--- config.mk ---
export PLATFORM = asap7
export DESIGN_NAME = spike_rate_decoder
export DESIGN_NICKNAME = d
export VERILOG_FILES = /design/src/rtl/spike_rate_decoder.sv
export SDC_FILE = /design/constraint.sdc
export NUM_CORES = 1
export LEC_CHECK = 0
export ABC_AREA = 1
export BUFFER_PORTS_ARGS = -buffer_cell BUFx2_ASAP7_75t_R
export CORE_MARGIN = 1
export CORE_UTILIZATION = 60
export CORNER = TC
export DETAILED_ROUTE_END_ITERATION = 10
export PLACE_DENSITY = 0.92
export SKIP_CTS_REPAIR_TIMING = 1
export SYNTH_ARGS = -nofsm -noshare
export SYNTH_HDL_FRONTEND = slang
export SYNTH_SLANG_ARGS = --single-unit
--- constraint.sdc ---
# times in ps, capacitances in fF
create_clock -name clk -period 410 [get_ports clk]
set_input_delay 82 -clock clk [delete_from_list [all_inputs] [get_ports clk]]
set_output_delay 82 -clock clk [all_outputs]
set_load 1 [all_outputs]
--- src/rtl/spike_rate_decoder.sv ---
// rtl/spike_rate_decoder.sv - rate-coded spike counter over power-of-two windows plus inter-spike interval tracker
module spike_rate_decoder #(
  parameter int CNT_W = 8,
  parameter int ISI_W = 8
) (
  input  logic             clk,
  input  logic             rst_n,
  input  logic             ena,
  input  logic             spike_in,
  input  logic [2:0]       win_sel,
  input  logic             clear,
  output logic [CNT_W-1:0] rate_out,
  output logic             rate_valid,
  output logic             rate_sat,
  output logic [ISI_W-1:0] isi_out,
  output logic             isi_valid
);

  typedef enum logic {IDLE, COUNT} state_t;

  localparam logic [CNT_W-1:0] SPK_MAX = '1;
  localparam logic [ISI_W-1:0] ISI_MAX = '1;

  state_t           state, state_nxt;
  logic             spike_prev;
  logic             evt;
  logic [7:0]       win_cnt;
  logic [7:0]       win_load;
  logic [CNT_W-1:0] spk_cnt, spk_nxt;
  logic             sat, sat_nxt;
  logic             load, win_end, count_en;
  logic [ISI_W-1:0] isi_cnt, isi_step;
  logic             isi_armed;

  assign evt      = spike_in & ~spike_prev;
  assign win_load = 8'((9'd2 << win_sel) - 9'd1);
  assign isi_step = (isi_cnt == ISI_MAX) ? isi_cnt : isi_cnt + 1'b1;

  always_comb begin
    state_nxt = state;
    load      = 1'b0;
    win_end   = 1'b0;
    count_en  = 1'b0;
    if (clear) begin
      state_nxt = IDLE;
    end else if (ena) begin
      case (state)
        IDLE: begin
          state_nxt = COUNT;
          load      = 1'b1;
        end
        COUNT: begin
          count_en = 1'b1;
          if (win_cnt == 8'd0) begin
            win_end = 1'b1;
            load    = 1'b1;
          end
        end
        default: state_nxt = IDLE;
      endcase
    end
  end

  // Counter value including the current cycle's event, used both for counting and for reporting.
  always_comb begin
    spk_nxt = spk_cnt;
    sat_nxt = sat;
    if (evt) begin
      if (spk_cnt == SPK_MAX) sat_nxt = 1'b1;
      else                    spk_nxt = spk_cnt + 1'b1;
    end
  end

  always_ff @(posedge clk or negedge rst_n) begin
    if (!rst_n) begin
      state      <= IDLE;
      spike_prev <= 1'b0;
      win_cnt    <= '0;
      spk_cnt    <= '0;
      sat        <= 1'b0;
      rate_out   <= '0;
      rate_sat   <= 1'b0;
      rate_valid <= 1'b0;
    end else begin
      state      <= state_nxt;
      spike_prev <= spike_in;
      rate_valid <= win_end;
      if (win_end) begin
        rate_out <= spk_nxt;
        rate_sat <= sat_nxt;
      end
      if (load) begin
        win_cnt <= win_load;
        spk_cnt <= '0;
        sat     <= 1'b0;
      end else if (count_en) begin
        win_cnt <= win_cnt - 8'd1;
        spk_cnt <= spk_nxt;
        sat     <= sat_nxt;
      end
    end
  end

  // Interval tracking ignores window boundaries and FSM state; only ena and clear gate it.
  always_ff @(posedge clk or negedge rst_n) begin
    if (!rst_n) begin
      isi_cnt   <= '0;
      isi_armed <= 1'b0;
      isi_out   <= '0;
      isi_valid <= 1'b0;
    end else begin
      isi_valid <= 1'b0;
      if (clear) begin
        isi_cnt   <= '0;
        isi_armed <= 1'b0;
      end else if (ena) begin
        if (evt) begin
          if (isi_armed) begin
            isi_out   <= isi_step;
            isi_valid <= 1'b1;
          end
          isi_armed <= 1'b1;
          isi_cnt   <= '0;
        end else if (isi_armed) begin
          isi_cnt <= isi_step;
        end
      end
    end
  end

endmodule

==> results of run 1 <==
[worst max-delay path by stage]
stage / end / slack [ps] / depth (start not counted)
CTS: isi_cnt[1]$_DFFE_PN0P_ / 76 / 9
detailed placement: win_cnt[7]$_DFFE_PN0P_ / 50 / 11
global placement: win_cnt[7]$_DFFE_PN0P_ / 56 / 11
global route: win_cnt[7]$_DFFE_PN0P_ / 59 / 9
floorplan: win_cnt[7]$_DFFE_PN0P_ / 96 / 10
finish: win_cnt[7]$_DFFE_PN0P_ / 72 / 9
[worst max-delay path: stages, from the launching register on]
cell         delay, ps
DFFASRHQNx1         82
NAND2x1             34
NOR3x1              25
AOI21x1             46
NOR2x1              28
OAI21x1             34
NOR2x1              24
NAND3x1             17
NAND2x1             12
AOI21x1             12
[layout make-up]
cell class / instances / area, µm² / share of cell area
clock buffers: 5 / 0.365 / 0.00818
tie cells: 47 / 2.06 / 0.0461
flip-flops and latches: 47 / 17.8 / 0.400
repair buffers: 28 / 2.07 / 0.0465
well taps: 58 / 1.69 / 0.0379
multi-input cells: 175 / 18.1 / 0.407
clock inverters: 3 / 0.233 / 0.00523
inverters: 49 / 2.20 / 0.0494
[cell families (layout without fill, tap and decap cells)]
| kind of cell | count (synthesis) | in the layout | share of synthesized area |
|---|---|---|---|
| simple gates | 91 | 91 | 0.216 |
| xor+xnor | 4 | 4 | 0.0165 |
| other cells | 1 | 47 | 0.00112 |
| compound gates | 80 | 80 | 0.234 |
| buf+inv | 58 | 85 | 0.0742 |
| flops | 47 | 47 | 0.458 |
[flip-flops by register name, summed over array words and instances, names as in the netlist]
register and count:
isi_valid 1, sat 1, rate_valid 1, isi_out 8
isi_cnt 8, state 1, win_cnt 8, spike_prev 1
isi_armed 1, rate_out 8, rate_sat 1, spk_cnt 8
[metal layers]
metal / global-route usage / vias to the layer above / part of all wire
M1: - / 1005 / -
M2: 0.169 / 1368 / 0.35
M3: 0.170 / 140 / 0.52
M4: 0.0233 / 18 / 0.10
M5: 0.0174 / 0 / 0.018
M6: 0 / 0 / 0
M7: 0 / - / 0
[cell usage after synthesis]
cell type    number
DFFASRHQNx1      47
INVx1            46
NOR2x1           28
NAND2x1          26
OAI21x1          25
AO21x1           17
AND3x1           12
OA21x2           11
OAI22x1          11
AOI21x1          10
AND2x2            8
BUFx2             7
OR3x1             6
XOR2x2            4
NAND3x1           3
OR2x2             3
AO32x1            2
BUFx3             2
INVx2             2
AND4x1            1
AO22x1            1
AOI211x1          1
AOI22x1           1
INVx3             1
NAND2x2           1
NOR2x2            1
NOR3x1            1
OA211x2           1
OR4x1             1
TIEHIx1           1
[through the flow]
step	hold slack [ps]	power, mW	instances
3_3_place_gp	56.8	0.216	404
5_1_grt	17.7	0.285	412
2_1_floorplan	54.7	0.199	327
3_5_place_dp	57.6	0.218	404
6_report	20.7	0.275	412
4_1_cts	20.6	0.276	412
[power by group through the flow]
stage	Combinational [mW]	Clock [mW]	Sequential, mW
floorplan	0.0724	0	0.127
global placement	0.0874	0	0.128
detailed placement	0.0887	0	0.129
CTS	0.0890	0.0616	0.125
global route	0.0938	0.0652	0.126
finish	0.0888	0.0612	0.125
==> qor.yml, run 1 <==
outcome: "complete, no violations"
htreeDepth: 2
cts-root-buf: "BUFx2"
p_leak_nw: 28.6
min_from: "spike_in"
grt_pass1_vias: 2414
p_int_uw: 164
routed_wl_um: 601
wire_per_inst_um: 1.46
cts_buffer_depth: 2
power.switching_uw: 111
setup_viol: 0
min_path_type: "in2reg"
grt_use_total: 0.0783
crit_path_start: "win_cnt[0]$_DFFE_PN0P_"
rsz0062_at_grt: "false"
sw_frac_of_total: 0.403
ys_seq_elements: 47
grt_pass1_wl_um: 1040
critical_path_arrival_ps: 375
drive_gt1_frac: 0.192
via_per_inst: 6.14
drtIter0Drc: 34
diodes: 0
ant_nets: 0
pwr-share-comb: 0.323
clock_latency_ps: 58
vdd_drop_max_mv: 1.75
grt.overflow.total: 0
placed_area_um2: 44.0
cts.clk_slew.worst_paths_ps: 45
fin_area_um2: 44.6
dp_slack_ps: 50.1
grt_max_degree: 48
ys_warn_count: 1
fp.dieW_um: 10.1
reg2reg_depth: 9
rows: 29
die_h_um: 10.1
synth_cells: 281
drc: 0
area_growth_pct: 14.6
hold_viol_final: 0
avgSynthCellArea_um2: 0.138
cts_tree: "built"
pwr-share-seq: 0.454
fillers: 314
core-area_um2: 62.6
reg2reg_to: "win_cnt[7]$_DFFE_PN0P_"
finalCritPeriodShare: 0.824
hold_depth: 1
power_density_nw_per_um2: 6170
syn_area_um2: 38.9
yosysUniqueCellTypes: 30
wl_m3_um: 314
synth_area_leaders: "DFFASRHQNx1, OAI21x1, NOR2x1"
portBuffers: 26
r2r_start: "win_cnt[0]$_DFFE_PN0P_"
required_ps: 448
ff2ff_setup_slack_ps: 72
holdPathEnd: "spike_prev$_DFF_PN0_"
fin_skew_ps: 6.33
utilization: 0.712
fin_nets: 361
drt-pass1-iter-count: 4
crit_path_start_kind: "flip-flop"
max_freq_ghz: 2.96
gp_congestion: 0.548
period_minus_slack_ps: 338
clock_sinks: 47
endpoint_kind: "flip-flop"
cap_viol_max_count: 0
wl_m2_um: 213
setup_tns_ps: 0
vias: 2531
yosysTopAreaCell: "DFFASRHQNx1"
max-slew-margin-rel: 0.358
path_max_fanout: 8
p_clk_frac: 0.223
fin_ws_ps: 72.4
dieArea_um2: 101
dp_hpwl_um: 472
start_util: 0.621
netlist.area_leader.share: 0.458
slew_violations: 0
cts_made_buffers: 5
ioPinCount: 27
worst_pin_slew_ps: 205
final_cell_mix: "DFFASRHQNx1, TIEHIx1, INVx1"
wl_m4_um: 61
path_class: "reg2reg"
yosysSeqAreaShare: 0.458
No activity file was read; power rests on OpenSTA's default activity.
==> run 2, diff against run 1 <==
==> constraint.sdc (replaced) <==
# times in ps, capacitances in fF
create_clock -name clk -period 315 [get_ports clk]
set_input_delay 63 -clock clk [delete_from_list [all_inputs] [get_ports clk]]
set_output_delay 63 -clock clk [all_outputs]
set_load 1 [all_outputs]
==> run 2 against run 1 <==
Net effect: design area rose by 7.0%; sequential power rose by 26%; sequential cell count did not move; cell count rose by 7.8%; worst setup slack got worse by 64 ps; critical endpoint is now isi_out[5]$_DFFE_PN0P_; first-iteration DRC count fell by 26%; sequential share of layout area fell by 2.6 points; global-route usage rose by 0.61 points; worst hold slack got worse by 1.3 ps; register-to-register slack got worse by 64 ps; clock-buffer cell count rose by 1.
==> qor.yml, run 2 (synthesized netlist as in run 1, its figures left out) <==
grt_pass1_wl_um: 1120  # was 1040 µm
multi_input_area_um2: 18.3  # was 18.1 µm²
drt-pass1-iter-count: 3  # was 4
area_growth_pct: 22.6  # was 14.6%
vias: 2697  # was 2,531
reg2reg_depth: 9  # unchanged
grt.overflow.total: 0  # unchanged
dp_slack_ps: -0.381  # was 50.1 ps
fin_skew_ps: 6.45  # was 6.33 ps
grt_pass1_vias: 2522  # was 2,414
area.sequential_um2: 17.8  # unchanged
sw_frac_of_total: 0.381  # was 0.403
cts.clk_slew.worst_paths_ps: 45  # about the same
hold_depth: 2  # was 1
wire_per_inst_um: 1.48  # was 1.46 µm
crit_path_start_kind: "flip-flop"  # unchanged
max-slew-margin-rel: 0.354  # was 0.358
p_leak_nw: 33.8  # was 28.6 nW
fin_area_um2: 47.7  # was 44.6 µm²
p_int_uw: 244  # was 164 µW
grt_use_total: 0.0845  # was 0.0783
start_util: 0.621  # unchanged
cts_made_buffers: 5  # unchanged
clock_sinks: 47  # unchanged
htreeDepth: 2  # unchanged
wl_m4_um: 64  # was 61 µm
gp_congestion: 0.529  # was 0.548
routed_wl_um: 659  # was 601 µm
period_minus_slack_ps: 307  # was 338 ps
portBuffers: 26  # unchanged
clock_latency_ps: 57  # was 58 ps
utilization: 0.762  # was 0.712
cts_buffer_depth: 2  # unchanged
fillers: 331  # was 314
required_ps: 357  # was 448 ps
grt_max_degree: 48  # unchanged
fin_nets: 393  # was 361
endpoint_kind: "flip-flop"  # unchanged
max_freq_ghz: 3.26  # was 2.96 GHz
ioPinCount: 27  # unchanged
diodes: 0  # unchanged
drtIter0Drc: 25  # was 34
power_density_nw_per_um2: 8290  # was 6170 nW/µm²
cap_viol_max_count: 0  # unchanged
rsz0062_at_grt: "true"  # was false
drc: 0  # unchanged
finalCritPeriodShare: 0.975  # was 0.824
p_clk_frac: 0.234  # was 0.223
outcome: "complete, no violations"  # unchanged
via_per_inst: 6.07  # was 6.14
dp_hpwl_um: 516  # was 472 µm
setup_tns_ps: 0  # unchanged
path_max_fanout: 4  # was 8
setup_viol: 0  # unchanged
path_class: "reg2reg"  # unchanged
vdd_drop_max_mv: 3.02  # was 1.75 mV
dieArea_um2: 101  # unchanged
min_path_type: "in2reg"  # unchanged
critical_path_arrival_ps: 349  # was 375 ps
fin_ws_ps: 7.94  # was 72.4 ps
rows: 29  # unchanged
power.switching_uw: 151  # was 111 µW
worst_pin_slew_ps: 207  # was 205 ps
pwr-share-comb: 0.368  # was 0.323
drive_gt1_frac: 0.267  # was 0.192
final_cell_mix: "DFFASRHQNx1, TIEHIx1, INVx1"  # unchanged
pwr-share-seq: 0.398  # was 0.454
ant_nets: 0  # unchanged
cts_tree: "built"  # unchanged
hold_viol_final: 0  # unchanged
cts-root-buf: "BUFx2"  # unchanged
slew_violations: 0  # unchanged
ff2ff_setup_slack_ps: 8  # was 72 ps
fp.dieW_um: 10.1  # unchanged
die_h_um: 10.1  # unchanged
core-area_um2: 62.6  # unchanged
wl_m2_um: 231  # was 213 µm
placed_area_um2: 46.1  # was 44.0 µm²
wl_m3_um: 352  # was 314 µm
## run 2: changes by cell type in the layout (fill, tap and decap cells not counted)
cell,previous run,this run
INVx3,3,2
BUFx2,31,32
BUFx3,2,33
NAND2x1,26,24
NOR2x1,28,27
INVx4,1,0
BUFx10,0,1
INVx5,0,1
NOR2x2,1,2
NAND2x2,1,3
## run 2: through the flow
step / power (mW) / hold slack, ps / cells
finish: 0.395 / 19.4 / 444
global route: 0.408 / 17.3 / 444
CTS: 0.388 / 2.51 / 436
detailed placement: 0.300 / 57.8 / 428
global placement: 0.297 / 56.6 / 428
floorplan: 0.259 / 41.8 / 327
## run 2: area by class of cell
| class | instances | share of cell area |
|---|---|---|
| multi-input combinational | 175 | 0.384 |
| sequential | 47 | 0.374 |
| timing repair buffer | 60 | 0.102 |
| inverter | 49 | 0.0462 |
| tie | 47 | 0.0431 |
| tap | 58 | 0.0355 |
| clock buffer | 6 | 0.0119 |
| clock inverter | 2 | 0.00367 |
## run 2: per-layer routing
metal,vias to the layer above,track usage,share of wire
M7,-,0,0
M6,0,0,0
M5,0,0.0157,0.015
M4,14,0.0249,0.097
M3,132,0.177,0.53
M2,1482,0.192,0.35
M1,1069,-,-
## run 2: path summary, 6_finish.rpt
kind / from / endpoint
setup / recovery: isi_cnt[1]$_DFFE_PN0P_ / isi_out[5]$_DFFE_PN0P_
hold / removal: spike_in / spike_prev$_DFF_PN0_
setup reg to reg: isi_cnt[1]$_DFFE_PN0P_ / isi_out[5]$_DFFE_PN0P_
hold reg to reg: isi_out[7]$_DFFE_PN0P_ / isi_out[7]$_DFFE_PN0P_
max in group asynchronous: rst_n / spk_cnt[4]$_DFFE_PN0P_
min in group asynchronous: rst_n / win_cnt[1]$_DFFE_PN0P_
## run 2: power groups by stage
| stage | clock, mW | combinational (mW) | sequential [mW] |
|---|---|---|---|
| after floorplan | 0 | 0.0942 | 0.165 |
| after global placement | 0 | 0.135 | 0.162 |
| after detailed placement | 0 | 0.137 | 0.162 |
| after CTS | 0.0923 | 0.138 | 0.158 |
| after global routing | 0.0968 | 0.153 | 0.159 |
| final | 0.0923 | 0.145 | 0.157 |
## run 2: worst max-delay path, stage by stage, from the launching register on
cell and delay [ps]:
DFFASRHQNx1 72, OR4x1 52, NOR2x1 23, NAND2x1 18
NOR2x1 23, BUFx3 27, AO21x1 22, OAI21x1 17
NAND2x1 14, OA21x2 24
==> run 3, diff against run 2 <==
--- a/config.mk
+++ b/config.mk
@@ -5,7 +5,6 @@
 export SDC_FILE = /design/constraint.sdc
 export NUM_CORES = 1
 export LEC_CHECK = 0
-export ABC_AREA = 1
 export BUFFER_PORTS_ARGS = -buffer_cell BUFx2_ASAP7_75t_R
 export CORE_MARGIN = 1
 export CORE_UTILIZATION = 60
==> run 3 against run 2 <==
Net effect: die area rose by 1.7%; sequential cell count unchanged; combinational power is 13% higher; synthesized cell count is 0.36% lower; non-clock buffer count fell by 18; design area fell by 1.6%; worst hold slack got worse by 0.41 ps; total power rose by 10%; synthesized area is 2.2% higher; first-iteration DRC count grew to 3.7 times the previous value; largest cell class unchanged; largest power group unchanged.
==> qor.yml, run 3 <==
outcome: "complete, no violations"  # unchanged
grt_max_degree: 48  # unchanged
synth_area_leaders: "DFFASRHQNx1, OA21x2, INVx1"  # was DFFASRHQNx1, OAI21x1, NOR2x1
cts.clk_slew.worst_paths_ps: 46  # was 45 ps
fin_ws_ps: 12.3  # was 7.94 ps
yosysTopAreaCell: "DFFASRHQNx1"  # unchanged
yosysUniqueCellTypes: 38  # was 30
grt_pass1_vias: 2628  # was 2,522
grt_pass1_wl_um: 1170  # was 1120 µm
min_path_type: "in2reg"  # unchanged
setup_viol: 0  # unchanged
core-area_um2: 63.4  # was 62.6 µm²
drtIter0Drc: 92  # was 25
syn_area_um2: 39.7  # was 38.9 µm²
wl_m3_um: 359  # was 352 µm
die_h_um: 10.1  # about the same
diodes: 0  # unchanged
drive_gt1_frac: 0.325  # was 0.267
synth_cells: 280  # was 281
cts_buffer_depth: 2  # unchanged
fin_nets: 376  # was 393
dp_slack_ps: 19.1  # was -0.381 ps
wire_per_inst_um: 1.63  # was 1.48 µm
routed_wl_um: 696  # was 659 µm
vias: 2868  # was 2,697
htreeDepth: 2  # unchanged
gp_congestion: 0.570  # was 0.529
path_class: "reg2reg"  # unchanged
fin_skew_ps: 5.95  # was 6.45 ps
vdd_drop_max_mv: 2.75  # was 3.02 mV
crit_path_start_kind: "flip-flop"  # unchanged
slowest_stage: "DFFASRHQNx1"  # unchanged
avgSynthCellArea_um2: 0.142  # was 0.138 µm²
cp_top_family: "simple AND/OR/NAND/NOR gates"  # unchanged
wl_m2_um: 245  # was 231 µm
final_cell_mix: "DFFASRHQNx1, TIEHIx1, INVx1"  # unchanged
worst_pin_slew_ps: 232  # was 207 ps
rsz0062_at_grt: "false"  # was true
utilization: 0.740  # was 0.762
ys_seq_elements: 47  # unchanged
synth-async-reset-ratio: 1.00  # unchanged
p_leak_nw: 34.8  # was 33.8 nW
dieArea_um2: 103  # was 101 µm²
cp_slowest_stage_delay_ps: 72  # about the same
setup_tns_ps: 0  # unchanged
period_minus_slack_ps: 303  # was 307 ps
path_max_fanout: 7  # was 4
netlist.area_leader.share: 0.448  # was 0.458
synth_common_cells: "DFFASRHQNx1, INVx1, OA21x2, AO21x1"  # was DFFASRHQNx1, INVx1, NOR2x1, NAND2x1, OAI21x1
fin_area_um2: 46.9  # was 47.7 µm²
cts-root-buf: "BUFx2"  # unchanged
ioPinCount: 27  # unchanged
critical_path_arrival_ps: 345  # was 349 ps
cts_made_buffers: 5  # unchanged
ant_nets: 0  # unchanged
max_freq_ghz: 3.30  # was 3.26 GHz
placed_area_um2: 46.1  # about the same
max-slew-margin-rel: 0.276  # was 0.354
ys_warn_count: 1  # unchanged
cp_common_cell: "OR4x2"
start_util: 0.626  # was 0.621
rows: 29  # unchanged
cap_viol_max_count: 0  # unchanged
finalCritPeriodShare: 0.961  # was 0.975
fp.dieW_um: 10.1  # about the same
yosysSeqAreaShare: 0.448  # was 0.458
grt.overflow.total: 0  # unchanged
wl_m4_um: 79  # was 64 µm
via_per_inst: 6.72  # was 6.07
drc: 0  # unchanged
slew_violations: 0  # unchanged
grt_use_total: 0.0888  # was 0.0845
path_cells: "OR4x2 -> OR4x2 -> OR2x6 -> AND3x2 -> OAI21x1 -> OA21x2"  # was OR4x1 -> NOR2x1 -> NAND2x1 -> NOR2x1 -> BUFx3 -> AO21x1 -> OAI21x1 -> NAND2x1 -> OA21x2
portBuffers: 26  # unchanged
synth.most_common_cell: "DFFASRHQNx1"  # unchanged
required_ps: 357  # about the same
power_density_nw_per_um2: 9300  # was 8290 nW/µm²
drt-pass1-iter-count: 4  # was 3
clock_latency_ps: 57  # about the same
crit_buf_inv: 0  # was 1
hold_viol_final: 0  # unchanged
area_growth_pct: 18.1  # was 22.6%
endpoint_kind: "flip-flop"  # unchanged
cts_tree: "built"  # unchanged
dp_hpwl_um: 543  # was 516 µm
synthFlopType: "DFFASRHQNx1"  # unchanged
power.total_uw: 436  # was 395 µW
clock_sinks: 47  # unchanged
-- run 3: cell count changes after synthesis, sizes merged, moves of 6 or more --
cell   change
NOR2      -17
OA21      +12
NAND2     -17
OAI21     -18
OR4        +6
XNOR2      +6
-- run 3: cell families (layout without fill, tap and decap cells) --
group / after synthesis / count (layout) / share of synthesized area
compound gates: 88 / 88 / 0.255
simple gates: 84 / 84 / 0.201
buf+inv: 53 / 96 / 0.0653
flops: 47 / 47 / 0.448
xor+xnor: 7 / 7 / 0.0286
other cells: 1 / 47 / 0.00110
-- run 3: cell type report --
type,instances,area (µm²)
clock buffer,6,0.569
clock inverter,2,0.175
fill,330,16.5
inverter,46,2.06
multi-input combinational,179,19.3
sequential,47,17.8
tap,58,1.69
tie,47,2.06
timing repair buffer,42,3.28
-- run 3: final timing paths --
| kind | end | depth (start not counted) | slack, ps | from |
|---|---|---|---|---|
| worst max-delay path | isi_cnt[1]$_DFFE_PN0P_ | 6 | 12 | isi_cnt[2]$_DFFE_PN0P_ |
| worst min-delay path | spike_prev$_DFF_PN0_ | 2 | 19 | spike_in |
| worst max register to register | isi_cnt[1]$_DFFE_PN0P_ | 6 | 12 | isi_cnt[2]$_DFFE_PN0P_ |
| worst min register to register | isi_out[4]$_DFFE_PN0P_ | 1 | 56 | isi_out[4]$_DFFE_PN0P_ |
| max in group asynchronous | isi_cnt[3]$_DFFE_PN0P_ | 1 | 224 | rst_n |
| min in group asynchronous | win_cnt[4]$_DFFE_PN0P_ | 1 | 28 | rst_n |
-- run 3: per-layer routing --
metal,global-route usage,up-vias,part of all wire
M5,0.0190,0,0.017
M3,0.189,190,0.52
M1,-,1092,-
M4,0.0243,20,0.11
M6,0,0,0
M2,0.198,1566,0.35
M7,0,-,0
-- run 3: per-stage QoR --
stage,hold slack (ps),instances
6_report,19.0,427
5_1_grt,15.5,427
4_1_cts,1.18,426
3_5_place_dp,58.4,418
3_3_place_gp,57.9,418
2_1_floorplan,41.8,326
-- run 3: power breakdown --
group	internal, mW	leakage, nW	switching, mW
combinational	0.0840	26.5	0.0800
clock	0.0331	0.853	0.0604
sequential	0.160	7.49	0.0184
total	0.277	34.8	0.159
